### config.mk
export PLATFORM = ihp-sg13g2
export DESIGN_NAME = hex_display_scanner
export DESIGN_NICKNAME = d
export VERILOG_FILES = /design/src/rtl/disp_pkg.sv /design/src/rtl/scan_tick_gen.sv /design/src/rtl/hex_display_scanner.sv
export SDC_FILE = /design/constraint.sdc
export NUM_CORES = 1
export LEC_CHECK = 0
export BUFFER_PORTS_ARGS = -buffer_cell sg13g2_buf_2
export CAP_MARGIN = 15
export CORE_MARGIN = 20
export CORE_UTILIZATION = 42
export CTS_BUF_LIST = sg13g2_buf_4 sg13g2_buf_8
export CTS_CLUSTER_SIZE = 5
export DETAILED_ROUTE_END_ITERATION = 8
export MAX_ROUTING_LAYER = Metal4
export SLEW_MARGIN = 5
export SYNTH_ARGS = -nofsm -noshare
export SYNTH_HDL_FRONTEND = slang
export SYNTH_SLANG_ARGS = --single-unit
### constraint.sdc
create_clock -name clk -period 2.1 [get_ports clk]
set_input_delay 0.105 -clock clk [delete_from_list [all_inputs] [get_ports clk]]
set_output_delay 0.105 -clock clk [all_outputs]
set_load 0.05 [all_outputs]
### src/rtl/disp_pkg.sv
// Shared definitions for the 4-digit multiplexed 7-segment display scanner.
//
// Contents:
//   NUM_DIGITS    number of digits on the display (4)
//   DIGITS_OFF    active-low digit enable pattern with every digit dark
//   nib_t         one hex digit
//   digit_select  active-low one-cold enable for a digit index
//   lz_suppress   leading-zero suppression mask for a displayed value
package disp_pkg;

  localparam int         NUM_DIGITS = 4;
  localparam logic [3:0] DIGITS_OFF = 4'b1111;

  typedef logic [3:0] nib_t;

  // Active-low enable for digit idx: exactly one bit low.
  function automatic logic [3:0] digit_select(input logic [1:0] idx);
    digit_select = ~(4'b0001 << idx);
  endfunction

  // Bit k set means digit k is a leading zero that should stay dark.
  // A lit decimal point keeps its digit visible even when the nibble is zero.
  // Digit 0 always shows, so a zero value reads "   0".
  function automatic logic [3:0] lz_suppress(input logic [15:0] v,
                                             input logic [3:0]  dp);
    logic [3:0] s;
    s    = 4'b0000;
    s[3] = (v[15:12] == 4'h0) && !dp[3];
    s[2] = (v[15:8]  == 8'h00) && !dp[2];
    s[1] = (v[15:4]  == 12'h000) && !dp[1];
    lz_suppress = s;
  endfunction

endpackage

### src/rtl/scan_tick_gen.sv
// Digit-slot prescaler for the display scanner.
//
// A counter runs 0..TICKS_PER_DIGIT-1 and wraps; each full count is one
// digit slot.
//
// Ports:
//   clk       system clock
//   rst       synchronous reset, active-high (counter back to 0)
//   slot_end  high in the last cycle of a digit slot
//   in_blank  high during the first BLANK_TICKS cycles of a slot, when every
//             digit is held dark so the previous digit does not ghost
module scan_tick_gen #(
  parameter int TICKS_PER_DIGIT = 50000,
  parameter int BLANK_TICKS     = 500
) (
  input  logic clk,
  input  logic rst,
  output logic slot_end,
  output logic in_blank
);

  localparam int TW = (TICKS_PER_DIGIT > 1) ? $clog2(TICKS_PER_DIGIT) : 1;
  localparam logic [TW-1:0] TICK_LAST = TW'(TICKS_PER_DIGIT - 1);
  localparam logic [TW-1:0] BLANK_LIM = TW'(BLANK_TICKS);

  logic [TW-1:0] tick;

  always_ff @(posedge clk) begin
    if (rst) begin
      tick <= '0;
    end else if (tick == TICK_LAST) begin
      tick <= '0;
    end else begin
      tick <= tick + 1'b1;
    end
  end

  assign slot_end = (tick == TICK_LAST);
  assign in_blank = (tick < BLANK_LIM);

endmodule

### src/rtl/hex_display_scanner.sv
// Time-multiplexes a 16-bit hex value onto a 4-digit common-anode display.
//
// Ports:
//   clk         system clock
//   rst         synchronous reset, active-high
//   value       value to show; value[3:0] is the rightmost digit (digit 0)
//   load        1-cycle strobe capturing value and dp_mask
//   dp_mask     decimal point per digit (1 = lit), captured with value
//   blank_lz    1 = leading zero digits stay dark (live level)
//   digit_nib   nibble of the digit being scanned, to the segment decoder
//   digit_en_n  active-low digit enables, at most one low
//   dp_n        active-low decimal point for the scanned digit
//   frame       1-cycle pulse after the scan wraps from digit 3 to digit 0
//
// Handshake: load is a plain strobe with no back-pressure. Every cycle with
// load=1 is taken; a load mid-frame waits in a pending register (last one
// wins) and is moved to the display only at the frame boundary, so a frame
// never mixes old and new digits. A load in the boundary cycle itself goes
// straight to the display.
module hex_display_scanner
  import disp_pkg::*;
#(
  parameter int TICKS_PER_DIGIT = 50000,
  parameter int BLANK_TICKS     = 500
) (
  input  logic        clk,
  input  logic        rst,
  input  logic [15:0] value,
  input  logic        load,
  input  logic [3:0]  dp_mask,
  input  logic        blank_lz,
  output logic [3:0]  digit_nib,
  output logic [3:0]  digit_en_n,
  output logic        dp_n,
  output logic        frame
);

  logic        slot_end;
  logic        in_blank;
  logic [1:0]  idx;
  logic        frame_end;

  logic [15:0] disp;
  logic [3:0]  disp_dp;
  logic [15:0] pend;
  logic [3:0]  pend_dp;
  logic        pend_v;

  logic [3:0]  sup;

  scan_tick_gen #(
    .TICKS_PER_DIGIT (TICKS_PER_DIGIT),
    .BLANK_TICKS     (BLANK_TICKS)
  ) u_tick (
    .clk      (clk),
    .rst      (rst),
    .slot_end (slot_end),
    .in_blank (in_blank)
  );

  assign frame_end = slot_end && (idx == 2'd3);

  // Digit index; the 2-bit counter wraps 3 -> 0 on its own.
  always_ff @(posedge clk) begin
    if (rst) begin
      idx <= 2'd0;
    end else if (slot_end) begin
      idx <= idx + 2'd1;
    end
  end

  // Load path: pending register plus tear-free swap at the frame boundary.
  always_ff @(posedge clk) begin
    if (rst) begin
      disp    <= 16'h0000;
      disp_dp <= 4'b0000;
      pend    <= 16'h0000;
      pend_dp <= 4'b0000;
      pend_v  <= 1'b0;
    end else if (frame_end) begin
      if (load) begin
        // Fresh value beats anything waiting in pend.
        disp    <= value;
        disp_dp <= dp_mask;
      end else if (pend_v) begin
        disp    <= pend;
        disp_dp <= pend_dp;
      end
      pend_v <= 1'b0;
    end else if (load) begin
      pend    <= value;
      pend_dp <= dp_mask;
      pend_v  <= 1'b1;
    end
  end

  always_comb begin
    sup = 4'b0000;
    if (blank_lz) begin
      sup = lz_suppress(disp, disp_dp);
    end
  end

  // Registered outputs: they follow tick/idx by one cycle.
  always_ff @(posedge clk) begin
    if (rst) begin
      digit_nib  <= 4'h0;
      digit_en_n <= DIGITS_OFF;
      dp_n       <= 1'b1;
      frame      <= 1'b0;
    end else begin
      digit_nib  <= disp[{idx, 2'b00} +: 4];
      dp_n       <= ~disp_dp[idx];
      digit_en_n <= (in_blank || sup[idx]) ? DIGITS_OFF : digit_select(idx);
      frame      <= frame_end;
    end
  end

endmodule

### ihp-sg13g2_excerpts/config.mk
# Some lines of ihp-sg13g2/config.mk
# A value set with ?= is a default, which the design's own settings replace.
export DONT_USE_CELLS += \
sg13g2_lgcp_1 \
sg13g2_sighold \
sg13g2_slgcp_1 \
sg13g2_dfrbp_2
export IO_PLACER_V ?= Metal2
export IO_PLACER_H ?= Metal3
export MIN_ROUTING_LAYER    ?= Metal2
export MAX_ROUTING_LAYER    ?= Metal5
### ihp-sg13g2_excerpts/tech.lef
# Some lines of ihp-sg13g2/lef/sg13g2_tech.lef
LAYER Metal1
  TYPE ROUTING ;
  DIRECTION HORIZONTAL ;
  PITCH 0.42 ;
  WIDTH 0.16 ;
END Metal1
LAYER Metal2
  TYPE ROUTING ;
  DIRECTION VERTICAL ;
  PITCH 0.48 ;
  WIDTH 0.20 ;
END Metal2
LAYER Metal3
  TYPE ROUTING ;
  DIRECTION HORIZONTAL ;
  PITCH 0.42 ;
  WIDTH 0.20 ;
END Metal3
LAYER Metal4
  TYPE ROUTING ;
  DIRECTION VERTICAL ;
  PITCH 0.48 ;
  WIDTH 0.20 ;
END Metal4
LAYER Metal5
  TYPE ROUTING ;
  DIRECTION HORIZONTAL ;
  PITCH 0.42 ;
  WIDTH 0.20 ;
END Metal5
# Some lines of ihp-sg13g2/lef/sg13g2_stdcell.lef
SITE CoreSite
  CLASS CORE ;
  SIZE 0.48 BY 3.78 ;
END CoreSite
### ihp-sg13g2_excerpts/setRC.tcl
# Some lines of ihp-sg13g2/setRC.tcl
# kohm/um and pF/um, for estimates until the routed wires are extracted.
set_layer_rc -layer Metal2 -resistance 2.53519E-03 -capacitance 1.69121E-04
set_layer_rc -layer Metal3 -resistance 1.54329E-03 -capacitance 1.82832E-04
set_layer_rc -layer Metal4 -resistance 6.31424E-04 -capacitance 1.66454E-04
set_layer_rc -layer Metal5 -resistance 6.84051E-04 -capacitance 8.57431E-05
set_wire_rc -signal -resistance 2.07259E-03 -capacitance 1.73072E-04
set_wire_rc -clock -resistance 2.48603E-03 -capacitance 1.44812E-04
### ihp-sg13g2_excerpts/cells.lib
/* Excerpt of the cell library that the flow read, with its values unchanged. It holds, for a
   selection of cell families, the type with the most total area after synthesis of the first run.
   Some cells of the worst setup path after synthesis of the first run are included. Delay tables
   are given for some arcs of that path, cut to the rows and columns near its slews and loads. Where
   several tables fit an arc's edges, the slowest sets its delay; tables that set no delay on this
   path are left out. Further tables are examples, with their first few index points only. Other
   cells, attributes and tables are omitted. */
/* ihp-sg13g2/lib/sg13g2_stdcell_typ_1p20V_25C.lib */
library (sg13g2_stdcell_typ_1p20V_25C) {
  delay_model : table_lookup;
  capacitive_load_unit (1,pf);
  leakage_power_unit : "1pW";
  time_unit : "1ns";
  voltage_unit : "1V";
  nom_temperature : 25;
  nom_voltage : 1.2;
  operating_conditions (sg13g2_stdcell_typ_1p20V_25C) {
    process : 1;
    temperature : 25;
    voltage : 1.2;
  }
  lu_table_template (TIMING_DELAY_7x7ds1) {
    variable_1 : input_net_transition;
    variable_2 : total_output_net_capacitance;
  }
  power_lut_template (passive_POWER_7x1ds1) {
    variable_1 : input_transition_time;
  }
  cell (sg13g2_buf_4) {
    area : 14.5152;
    pin (X) {
      direction : "output";
      function : "A";
      timing () {
        related_pin : "A";
        timing_sense : positive_unate;
        timing_type : combinational;
        cell_fall (TIMING_DELAY_7x7ds1) {
          index_1 ("0.0186, 0.0966");
          index_2 ("0.001, 0.0936");
          values ( \
            "0.0624446, 0.126646", \
            "0.0998451, 0.165055" \
          );
        }
      }
    }
    pin (A) {
      direction : "input";
      capacitance : 0.00370215;
    }
  }
  cell (sg13g2_dfrbpq_1) {
    area : 48.9888;
    cell_leakage_power : 510.516;
    pin (Q) {
      direction : "output";
      function : "IQ";
      timing () {
        related_pin : "CLK";
        timing_sense : non_unate;
        timing_type : rising_edge;
        cell_fall (TIMING_DELAY_7x7ds1) {
          index_1 ("0.0186, 0.0966, 0.174");
          index_2 ("0.001, 0.0234");
          values ( \
            "0.154285, 0.209118", \
            "0.191894, 0.246853", \
            "0.217177, 0.272107" \
          );
        }
      }
    }
    pin (CLK) {
      direction : "input";
      capacitance : 0.00276968;
      internal_power () {
        rise_power (passive_POWER_7x1ds1) {
          index_1 ("0.0186, 0.0966, 0.174");
          values ( \
            "0.0110468, 0.0106605, 0.0106869" \
          );
        }
      }
    }
    pin (D) {
      direction : "input";
      capacitance : 0.00141962;
    }
    pin (RESET_B) {
      direction : "input";
      capacitance : 0.00508666;
    }
    ff (IQ,IQN) {
      clear : "RESET_B'";
      clocked_on : "CLK";
      next_state : "D";
    }
  }
  cell (sg13g2_mux2_1) {
    area : 18.144;
    cell_leakage_power : 246.339;
    pin (X) {
      direction : "output";
      function : "(!S*A0)+(S*A1)";
      timing () {
        related_pin : "S";
        timing_sense : negative_unate;
        timing_type : combinational;
        when : "(A0 * !A1)";
        cell_rise (TIMING_DELAY_7x7ds1) {
          index_1 ("0.0186, 0.0966");
          index_2 ("0.001, 0.0234");
          values ( \
            "0.115562, 0.184804", \
            "0.148863, 0.218209" \
          );
        }
      }
    }
    pin (A0) {
      direction : "input";
      capacitance : 0.00278055;
    }
    pin (A1) {
      direction : "input";
      capacitance : 0.00288461;
    }
    pin (S) {
      direction : "input";
      capacitance : 0.00505031;
    }
  }
  cell (sg13g2_nand4_1) {
    area : 10.8864;
    cell_leakage_power : 91.5718;
    pin (Y) {
      direction : "output";
      function : "!(A*B*C*D)";
    }
    pin (A) {
      direction : "input";
      capacitance : 0.00287103;
    }
    pin (B) {
      direction : "input";
      capacitance : 0.00301034;
    }
    pin (C) {
      direction : "input";
      capacitance : 0.00302907;
    }
    pin (D) {
      direction : "input";
      capacitance : 0.00299934;
    }
  }
  cell (sg13g2_nor2b_1) {
    area : 9.072;
    cell_leakage_power : 130.258;
    pin (Y) {
      direction : "output";
      function : "!(A+!B_N)";
    }
    pin (A) {
      direction : "input";
      capacitance : 0.00292348;
    }
    pin (B_N) {
      direction : "input";
      capacitance : 0.00226593;
    }
  }
  cell (sg13g2_or4_1) {
    area : 14.5152;
    pin (X) {
      direction : "output";
      function : "(A+B+C+D)";
      timing () {
        related_pin : "B";
        timing_sense : positive_unate;
        timing_type : combinational;
        cell_fall (TIMING_DELAY_7x7ds1) {
          index_1 ("0.0186, 0.0966, 0.174");
          index_2 ("0.001, 0.0234");
          values ( \
            "0.181325, 0.268258", \
            "0.207851, 0.294941", \
            "0.227657, 0.315357" \
          );
        }
      }
    }
    pin (A) {
      direction : "input";
      capacitance : 0.00258785;
    }
    pin (B) {
      direction : "input";
      capacitance : 0.00249715;
    }
    pin (C) {
      direction : "input";
      capacitance : 0.00246439;
    }
    pin (D) {
      direction : "input";
      capacitance : 0.00238229;
    }
  }
}
The excerpt's cells in the synthesized netlist of the first run:

Cells by type
* dfrbpq_1: count 69, area 3380.2 um^2
* nand4_1: count 57, area 620.5 um^2
* nor2b_1: count 62, area 562.5 um^2
* mux2_1: count 21, area 381.0 um^2
* buf_4: count 2, area 29.0 um^2
* or4_1: count 2, area 29.0 um^2
* types not in the excerpt (23): count 265, area 2531.1 um^2
* all cells: count 478, area 7533.4 um^2

Worst setup path after synthesis of the first run, arc by arc:

No wires, ideal clock.

* path kind: flip-flop to flip-flop
* launch clock arrival: 0.0000 ns

Arc by arc
* dfrbpq_1: timing arc CLK -> Q, edge in and out rise -> fall, input slew 0.0000 ns, output load 0.0166 pF, arc delay 0.1834 ns, arrival at the output 0.1834 ns
* or4_1: timing arc B -> X, edge in and out fall -> fall, input slew 0.0591 ns, output load 0.0083 pF, arc delay 0.2234 ns, arrival at the output 0.4068 ns
* or2_1: timing arc A -> X, edge in and out fall -> fall, input slew 0.0590 ns, output load 0.0026 pF, arc delay 0.1125 ns, arrival at the output 0.5193 ns
* buf_2: timing arc A -> X, edge in and out fall -> fall, input slew 0.0274 ns, output load 0.0160 pF, arc delay 0.0853 ns, arrival at the output 0.6046 ns
* or4_1: timing arc C -> X, edge in and out fall -> fall, input slew 0.0377 ns, output load 0.0071 pF, arc delay 0.1961 ns, arrival at the output 0.8007 ns
* buf_4: timing arc A -> X, edge in and out fall -> fall, input slew 0.0552 ns, output load 0.0500 pF, arc delay 0.1142 ns, arrival at the output 0.9150 ns
* mux2_1: timing arc S -> X, edge in and out fall -> rise, input slew 0.0528 ns, output load 0.0014 pF, arc delay 0.1314 ns, arrival at the output 1.0464 ns

* data arrival time: 1.0464 ns
* data required time: 1.9819 ns
* setup slack: 0.9355 ns

==> implementation parameters, run 1 <==
Parameter                              Value

Timing
  Post-layout min period ... 1.562 ns
  Pins Over Slew Limit ... 0
  Total negative slack for setup checks ... 0 ns
  Final Hold Fails ... 0
  Worst-Margin Slew ... 0.3094 ns
  Fin Clk Skew ... 0.003241 ns
  Pins over their fanout limit ... 1
  Relative slew slack ... 0.8766
  Final Setup Violations ... 0
  Maximum frequency from static timing analysis ... 0.6400 GHz
  Unrepaired setup endpoints after global routing ... false
  Final Cycle Share ... 0.7440

Die
  Vertical extent of the die ... 173.9 um
  Total die area ... 30250 um2
  Number of tapcells ... 0
  Cell Rows ... 34
  I/O pins ... 34
  Initial Util ... 0.4393
  Floorplan core area ... 17150 um2
  Overall die width ... 173.9 um

Place
  Final estimated routing congestion in global placement ... 0.6159
  Post-detail-place hpwl ... 11160 um
  Count of buffers from port buffering ... 33
  Dpl cell area ... 8408 um2

Layout
  Final nets ... 634
  Post-route cell area ... 8860 um2
  Fin util ... 0.5166
  Area Growth Syn to Fin ... 17.61%
  Fraction of layout instances using a drive strength above 1 ... 0.08562
  N_diodes ... 0

Routing
  Number of vias per cell after detailed routing ... 5.981
  Count of antenna-violating nets left after detailed routing ... 0
  Initial DRC Count ... 220
  Metal4 wire length ... 378 um
  Detailed-routed wire length on Metal3 ... 6767 um
  Wirelength, routed ... 14500 um
  Metal2 wire length ... 7353 um
  Length of the first detailed-routing pass in iterations ... 4
  Routed wire per std cell ... 23.42 um
  Overall via count from detail_route ... 3702
  # DRC ... 0

Logic synthesis
  Yosys reg bits ... 69
  Top post-synthesis cells by count ... dfrbpq_1 (69), nor2b_1 (62), nand4_1 (57), buf_1 (44), nor2_1 (33)
  Seq/Total Area, Yosys ... 0.4487
  Count of synthesis-stage warnings from yosys ... 1
  Syn avg cell area ... 15.76 um2
  Cells taking the most area after synthesis ... dfrbpq_1 (45%), nand4_1 (8.2%), nor2b_1 (7.5%)
  Most used standard cell by instance count after synthesis ... dfrbpq_1
  Fraction of post-synthesis cell area in the top cell type by area ... 0.4487
  Predominant post-synthesis flop cell ... dfrbpq_1
  Post-synthesis cell count ... 478
  Cell type contributing the most total cell area after synthesis ... dfrbpq_1
  Post-synth design cell area ... 7533 um2
  Netlist cell types ... 29

Setup path
  Largest fanout of any net on the critical path ... 8
  Start-to-end type of the worst setup path ... register to register
  Worst endpoint data arrival time ... 1.77 ns
  Crit path capture type ... register
  Critical Path Source Type ... register
  Data required, critical path ... 2.31 ns

Outcome
  Result of the run ... finished with violations
  Failing checks ... max-fanout violations

Clocking
  Total number of clock tree sinks ... 69
  Clock root buffer ... buf_4
  Post-cts resize count ... 0
  Clock transition at the registers of the reported paths ... 0.03 ns
  Hold-fix buffers, CTS ... 0
  Number of post-CTS setup repair buffers ... 0
  Clock buffers created by TritonCTS ... 17
  Buffer levels on the longest clock path ... 2
  Clock insertion delay at the later pin of the skew report ... 0.33 ns
  CTS tree ... built
  Depth of the CTS H-tree ... 4

Power
  Power density cells ... 335.6 nW/um2
  Worst-case vdd ir drop ... 3.089 mV
  Leakage component of the power ... 551.2 nW

Job
  Total of max-cap violations ... 0

Global route
  Wire length of the first global-routing pass ... 24010 um
  Number of antenna violations at the first check in global routing ... 0
  Total overflow reported by the global router ... 0
  Largest net degree at the start of global routing ... 17
  Total GRT Usage ... 0.09393
  Vias in the first global route ... 3844

Worst hold path
  Hold WC Path Type ... input port to register
==> critical path: stages, from the launching register on <==
cell	delay, ns
dfrbpq_1	0.21
nor2b_1	0.14
nand4_1	0.31
or4_1	0.38
buf_1	0.23
mux2_1	0.18
==> sequential cells by signal, indices dropped and copies added (netlist names), 2 cells and up <==
name         flops
idx              2
pend            16
u_tick.tick     16
digit_en_n       4
disp_dp          4
pend_dp          4
digit_nib        4
disp            16
==> layout make-up <==
class | instances | area [um2]
fillers | 1012 | 8290
clock inverters | 11 | 59.88
inverters | 5 | 27.22
tie cells | 69 | 500.8
repair buffers | 96 | 774.7
flip-flops and latches | 69 | 3380
clock buffers | 17 | 391.9
multi-input cells | 352 | 3725
==> kinds of logic (layout without fill, tap and decap cells) <==
| group | count (synthesis) | in the layout | share of synthesized area |
|---|---|---|---|
| AOI/OAI and AO/OA | 51 | 51 | 0.06358 |
| xor gates and xnor gates | 15 | 15 | 0.02890 |
| buffers and inverters | 56 | 129 | 0.05588 |
| DFF | 69 | 69 | 0.4487 |
| muxes | 26 | 26 | 0.07587 |
| other | 1 | 69 | 0.0009634 |
| and+or+nand+nor | 260 | 260 | 0.3261 |
==> routing by layer <==
layer,part of all wire,GRT usage,vias to the layer above
Metal4,0.026,0,0
Metal5,0,-,-
Metal1,-,-,1945
Metal2,0.51,0.1649,1679
Metal3,0.47,0.1114,78
==> path summary, 6_finish.rpt <==
check / startpoint / to / slack, ns / depth (start not counted)
hold reg to reg: u_tick.tick[0]$_SDFF_PP0_ / u_tick.tick[0]$_SDFF_PP0_ / 0.33 / 1
setup / recovery: u_tick.tick[6]$_SDFF_PP0_ / disp_dp[0]$_SDFFE_PP0P_ / 0.54 / 5
setup reg to reg: u_tick.tick[6]$_SDFF_PP0_ / disp_dp[0]$_SDFFE_PP0P_ / 0.54 / 5
hold / removal: value[8] / pend[8]$_SDFFE_PP0P_ / 0.03 / 3
==> cells in the final DEF (no fill, tap or decap), types with 17 or more instances in the layout <==
cell type	netlist	layout
a21oi_1	23	23
buf_1	44	61
buf_2	5	34
buf_8	0	17
dfrbpq_1	69	69
mux2_1	21	21
nand2_1	30	30
nand4_1	57	57
nor2_1	33	33
nor2b_1	62	62
nor3_1	20	20
o21ai_1	24	24
tiehi	1	69
==> where the power goes <==
part | total [mW] | internal, mW | switching [mW]
registers | 1.82 | 1.81 | 0.0130
logic | 0.178 | 0.0780 | 0.100
clock network | 0.974 | 0.589 | 0.385
==> through the flow <==
| stage | cells | setup WS, ns | power (mW) | hold WS (ns) |
|---|---|---|---|---|
| final | 619 | 0.5375 | 2.973 | 0.02629 |
| after global placement | 591 | 0.6299 | 2.008 | 0.3086 |
| after detailed placement | 591 | 0.5602 | 2.013 | 0.3236 |
| after CTS | 619 | 0.5422 | 2.997 | 0.009929 |
| after global routing | 619 | 0.3872 | 3.078 | 0.01606 |
| after floorplan | 546 | 0.9355 | 1.955 | 0.2706 |
Note: power is estimated with default switching activity, not from simulation.
==> run 2: changes to the inputs <==
==> constraint.sdc (replaced) <==
create_clock -name clk -period 1.4 [get_ports clk]
set_input_delay 0.07 -clock clk [delete_from_list [all_inputs] [get_ports clk]]
set_output_delay 0.07 -clock clk [all_outputs]
set_load 0.05 [all_outputs]
==> implementation parameters, run 2 (synthesis results as in run 1) <==
Parameter                              Value

Power
  Proportion of total power due to net switching ... 0.1653
  Switch Pwr ... 739.7 uW
  Clock share of power ... 0.324
  Worst-case vdd ir drop ... 4.408 mV
  Part of the power in registers ... 0.611
  Power share of the combinational group ... 0.066
  Internal power ... 3.734 mW
  Leakage component of the power ... 541.5 nW
  Power density cells ... 487.1 nW/um2

Die
  Vertical extent of the die ... 173.9 um
  Cell Rows ... 34
  Total die area ... 30250 um2
  I/O pins ... 34
  Overall die width ... 173.9 um
  Number of tapcells ... 0
  Initial Util ... 0.4393
  Floorplan core area ... 17150 um2

Global route
  Number of antenna violations at the first check in global routing ... 0
  Total overflow reported by the global router ... 0
  Vias in the first global route ... 3923
  Metal2 demand-to-capacity share in global routing ... 0.1593
  Fraction of Metal4 tracks used by global routing ... 0
  Wire length of the first global-routing pass ... 23360 um
  Largest net degree at the start of global routing ... 17
  Total GRT Usage ... 0.09227
  Busiest grt layer ... Metal2
  Metal3 track utilization from global routing ... 0.1116

Layout
  Fraction of layout instances using a drive strength above 1 ... 0.09190
  Leading cell types in the layout, fill and taps excluded ... dfrbpq_1 (69), tiehi (69), buf_1 (63)
  Fin util ... 0.5355
  Area Growth Syn to Fin ... 21.92%
  Finished Layout Cells ... 642
  N_diodes ... 0
  Final nets ... 657
  Post-route cell area ... 9184 um2
  Largest registers in the final layout ... disp (16), pend (16), u_tick.tick (16)

Timing
  Final Setup Violations ... 0
  Final Cycle Share ... 0.9410
  Worst-Margin Slew ... 0.2625 ns
  Post-layout min period ... 1.317 ns
  Unrepaired setup endpoints after global routing ... false
  Fin worst setup slack ... 0.08253 ns
  Total negative slack for setup checks ... 0 ns
  Relative slew slack ... 0.8953
  Pins Over Slew Limit ... 0
  Fin Clk Skew ... 0.006081 ns
  Pins over their fanout limit ... 1
  Final Hold Fails ... 0
  Maximum frequency from static timing analysis ... 0.7590 GHz

Clocking
  CTS tree ... built
  Total number of clock tree sinks ... 69
  Clock insertion delay at the later pin of the skew report ... 0.33 ns
  Depth of the CTS H-tree ... 4
  Clock buffers created by TritonCTS ... 17
  Clock transition at the registers of the reported paths ... 0.03 ns
  Buffer levels on the longest clock path ... 2
  Clock root buffer ... buf_4

Outcome
  Failing checks ... max-fanout violations
  Result of the run ... finished with violations

Routing
  Initial DRC Count ... 166
  Count of antenna-violating nets left after detailed routing ... 0
  Metal4 wire length ... 399 um
  Metal2 wire length ... 7372 um
  Detailed-routed wire length on Metal3 ... 6816 um
  Overall via count from detail_route ... 3728
  # DRC ... 0
  Wirelength, routed ... 14590 um
  Length of the first detailed-routing pass in iterations ... 4
  Number of vias per cell after detailed routing ... 5.807
  Routed wire per std cell ... 22.72 um

Job
  Total of max-cap violations ... 0

Setup path
  Worst endpoint data arrival time ... 1.53 ns
  Register-to-Register Path Depth ... 5
  Crit path capture type ... register
  Critical Path Source Type ... register
  Reg-to-reg critical path endpoint ... disp_dp[3]$_SDFFE_PP0P_
  RR Startpoint ... u_tick.tick[10]$_SDFF_PP0_
  Data required, critical path ... 1.61 ns
  Largest fanout of any net on the critical path ... 8
  Worst reg-to-reg setup slack ... 0.08 ns
  Start-to-end type of the worst setup path ... register to register

Place
  Dpl cell area ... 8482 um2
  Count of placed standard cells including taps ... 599
  Final estimated routing congestion in global placement ... 0.6162
  Post-detail-place hpwl ... 11110 um
  Pre-CTS WS ... 0.06742 ns
  Count of buffers from port buffering ... 33

Worst hold path
  Endpoint, Worst Hold ... pend[10]$_SDFFE_PP0P_
  Startpoint of the lowest-slack hold path ... value[10]
  WHS Path Cells ... 3
  Hold WC Path Type ... input port to register
## run 2: changes by cell type in the layout (fill, tap and decap cells not counted), sizes merged
| cell | delta |
|---|---|
| buf | +8 |
| dlygate4sd3 | +15 |
## run 2: metal layers
| layer | up-vias | part of all wire |
|---|---|---|
| Metal2 | 1675 | 0.51 |
| Metal3 | 64 | 0.47 |
| Metal5 | - | 0 |
| Metal1 | 1989 | - |
| Metal4 | 0 | 0.027 |
## run 2: worst max path at each step
| stage | start | end | slack [ns] |
|---|---|---|---|
| floorplan | u_tick.tick[11]$_SDFF_PP0_ | disp[10]$_SDFFE_PP0P_ | 0.24 |
| global placement | u_tick.tick[6]$_SDFF_PP0_ | u_tick.tick[11]$_SDFF_PP0_ | 0.11 |
| detailed placement | u_tick.tick[10]$_SDFF_PP0_ | disp[8]$_SDFFE_PP0P_ | 0.07 |
| CTS | u_tick.tick[10]$_SDFF_PP0_ | disp[5]$_SDFFE_PP0P_ | 0.04 |
| global route | u_tick.tick[0]$_SDFF_PP0_ | disp[11]$_SDFFE_PP0P_ | 0.005 |
| finish | u_tick.tick[10]$_SDFF_PP0_ | disp_dp[3]$_SDFFE_PP0P_ | 0.08 |
## run 2: through the flow
step	hold WS (ns)	total power [mW]
after global routing	0.006619	4.617
after global placement	0.3061	3.012
after CTS	0.001444	4.499
after detailed placement	0.3241	3.019
after floorplan	0.2356	2.933
final	0.008077	4.474
## run 2: power by group through the flow
| stage | combinational [mW] | sequential (mW) | clock [mW] |
|---|---|---|---|
| floorplan | 0.182 | 2.75 | 0 |
| global placement | 0.258 | 2.75 | 0 |
| detailed placement | 0.262 | 2.76 | 0 |
| CTS | 0.286 | 2.73 | 1.48 |
| global route | 0.325 | 2.73 | 1.56 |
| finish | 0.293 | 2.73 | 1.45 |
## run 2: critical path, stage by stage (launching register included)
cell,delay (ns)
dfrbpq_1,0.20
or4_1,0.24
or2_1,0.16
or4_1,0.27
buf_2,0.17
mux2_1,0.15
## run 2: what timing repair did
item | 4_1_cts | 5_1_grt
hold endpoints to repair | 13 | 2
setup buffers | 0 | 0
resized for setup | 0 | 3
hold buffers | 13 | 2
setup endpoints to repair | 0 | 23
## run 2: area by class of cell
cell class	count	area (um2)
clock buffers	17	391.9
clock inverters	11	59.88
fillers	968	7965
inverters	5	27.22
multi-input cells	352	3725
flip-flops and latches	69	3380
tie cells	69	500.8
repair buffers	119	1100
==> run 3: changes to the inputs <==
--- a/config.mk
+++ b/config.mk
@@ -6,13 +6,14 @@
 export NUM_CORES = 1
 export LEC_CHECK = 0
 export BUFFER_PORTS_ARGS = -buffer_cell sg13g2_buf_2
-export CAP_MARGIN = 15
+export CAP_MARGIN = 40
 export CORE_MARGIN = 20
 export CORE_UTILIZATION = 42
 export CTS_BUF_LIST = sg13g2_buf_4 sg13g2_buf_8
 export CTS_CLUSTER_SIZE = 5
 export DETAILED_ROUTE_END_ITERATION = 8
 export MAX_ROUTING_LAYER = Metal4
+export PLACE_DENSITY_LB_ADDON = 0.08
 export SLEW_MARGIN = 5
 export SYNTH_ARGS = -nofsm -noshare
 export SYNTH_HDL_FRONTEND = slang
==> implementation parameters, run 3 (synthesis results as in run 1) <==
Parameter                              Value

Setup path
  Crit path capture type ... register
  Number of buffers and inverters on the critical path ... 1
  Family with the most delay on the worst path ... simple AND/OR/NAND/NOR gates
  Data required, critical path ... 1.62 ns
  Critical-path cell list ... or4_1, or2_1, or4_1, buf_1, mux2_1
  Start-to-end type of the worst setup path ... register to register
  Largest fanout of any net on the critical path ... 5
  Worst endpoint data arrival time ... 1.51 ns
  Critical Path Source Type ... register
  Crit path largest cell delay ... 0.25 ns
  CP most frequent cell ... or4_1
  Cell type of the slowest stage on the worst timing path ... or4_1

Job
  Total of max-cap violations ... 0

Place
  Final estimated routing congestion in global placement ... 0.6091
  Post-detail-place hpwl ... 11470 um
  Dpl cell area ... 8569 um2
  Count of buffers from port buffering ... 33
  Count of placed standard cells including taps ... 610

Layout
  Leading cell types in the layout, fill and taps excluded ... dfrbpq_1 (69), tiehi (69), buf_1 (66)
  N_diodes ... 0
  Area Growth Syn to Fin ... 21.80%
  Fraction of layout instances using a drive strength above 1 ... 0.1036
  Post-route cell area ... 9175 um2
  Final nets ... 662
  Largest registers in the final layout ... disp (16), pend (16), u_tick.tick (16)
  Finished Layout Cells ... 647

Routing
  Wirelength, routed ... 14900 um
  Length of the first detailed-routing pass in iterations ... 4
  Count of antenna-violating nets left after detailed routing ... 0
  Number of vias per cell after detailed routing ... 5.781
  Overall via count from detail_route ... 3740
  Routed wire per std cell ... 23.03 um
  Initial DRC Count ... 154
  # DRC ... 0

Die
  Initial Util ... 0.4393
  Total die area ... 30250 um2
  Floorplan core area ... 17150 um2
  Cell Rows ... 34
  Number of tapcells ... 0
  Overall die width ... 173.9 um
  Vertical extent of the die ... 173.9 um
  I/O pins ... 34

Global route
  Total overflow reported by the global router ... 0
  Largest net degree at the start of global routing ... 17
  Number of antenna violations at the first check in global routing ... 0
  Total GRT Usage ... 0.09564
  Vias in the first global route ... 3968
  Wire length of the first global-routing pass ... 24390 um

Clocking
  Depth of the CTS H-tree ... 4
  Number of post-CTS setup repair buffers ... 0
  Buffer levels on the longest clock path ... 2
  Clock root buffer ... buf_4
  Clock buffers created by TritonCTS ... 17
  CTS tree ... built
  Clock transition at the registers of the reported paths ... 0.04 ns
  Total number of clock tree sinks ... 69
  Clock insertion delay at the later pin of the skew report ... 0.33 ns

Outcome
  Result of the run ... finished with violations
  Failing checks ... max-fanout violations

Power
  Internal power ... 3.726 mW
  Switch Pwr ... 771.0 uW
  Clock share of power ... 0.329
  Power share of the combinational group ... 0.064
  Leakage component of the power ... 529.3 nW
  Proportion of total power due to net switching ... 0.1714
  Part of the power in registers ... 0.607
  Power density cells ... 490.2 nW/um2
  Worst-case vdd ir drop ... 5.862 mV

Timing
  Tightest hold margin ... 0.004119 ns
  Fin Clk Skew ... 0.004421 ns
  Maximum frequency from static timing analysis ... 0.7750 GHz
  Pins Over Slew Limit ... 0
  Unrepaired setup endpoints after global routing ... false
  Final Cycle Share ... 0.9217
  Post-layout min period ... 1.290 ns
  Final Hold Fails ... 0
  Pins over their fanout limit ... 1
  Final Setup Violations ... 0
  Total negative slack for setup checks ... 0 ns
  Worst-Margin Slew ... 0.2218 ns
  Relative slew slack ... 0.9115

Worst hold path
  Hold WC Path Type ... input port to register
==> run 3: cell types whose count changed in the layout (fill, tap and decap cells not counted) <==
cell / delta
buf_2: +9
buf_4: -1
buf_1: +3
dlygate4sd3_1: -6
==> run 3: routing by layer <==
layer   GRT usage  wire [um]  vias up
Metal2     0.1661       7664     1694
Metal5          -          0        -
Metal4          0        207        0
Metal3     0.1148       7026       48
Metal1          -          -     1998
==> run 3: final cells by class <==
type,count,area [um2]
Fill cell,1032,7974
Clock inverter,11,59.88
Sequential cell,69,3380
Clock buffer,17,391.9
Multi-Input combinational cell,352,3725
Inverter,5,27.22
Tie cell,69,500.8
Timing Repair Buffer,124,1090
==> run 3: path summary, 6_finish.rpt <==
path	from	end	slack [ns]	cells past startpoint
worst min-delay path	value[0]	pend[0]$_SDFFE_PP0P_	0.004	3
worst min register to register	u_tick.tick[0]$_SDFF_PP0_	u_tick.tick[0]$_SDFF_PP0_	0.33	1
worst max register to register	u_tick.tick[10]$_SDFF_PP0_	disp[8]$_SDFFE_PP0P_	0.11	5
worst max-delay path	u_tick.tick[10]$_SDFF_PP0_	disp[8]$_SDFFE_PP0P_	0.11	5
==> run 3: worst reg2reg max path, delay by kind of cell, from the launching register on <==
kind | cells | stage delay, ns
AND/OR/NAND/NOR | 3 | 0.65
flip-flops | 1 | 0.20
buffers and inverters | 1 | 0.16
multiplexers | 1 | 0.16
==> run 3: per-stage QoR <==
| step | util | setup WS [ns] | total power [mW] |
|---|---|---|---|
| final | 0.5350 | 0.1096 | 4.498 |
| after global routing | 0.5350 | 0.01471 | 4.657 |
| after CTS | 0.5346 | 0.05180 | 4.522 |
| after detailed placement | 0.4997 | 0.07495 | 3.024 |
| after global placement | 0.4997 | 0.1126 | 3.020 |
| after floorplan | - | 0.2355 | 2.933 |
==> run 3: power by group through the flow <==
stage | Sequential (mW) | Clock (mW) | Combinational (mW)
global route | 2.73 | 1.60 | 0.321
finish | 2.73 | 1.48 | 0.287
global placement | 2.76 | 0 | 0.264
CTS | 2.73 | 1.51 | 0.283
floorplan | 2.75 | 0 | 0.182
detailed placement | 2.76 | 0 | 0.267
==> run 3: what timing repair did <==
| action | 4_1_cts | 5_1_grt |
|---|---|---|
| gates resized for setup | 0 | 4 |
| endpoints found under the hold margin | 9 | 0 |
| hold buffers | 9 | 0 |
| setup endpoints to repair | 0 | 13 |
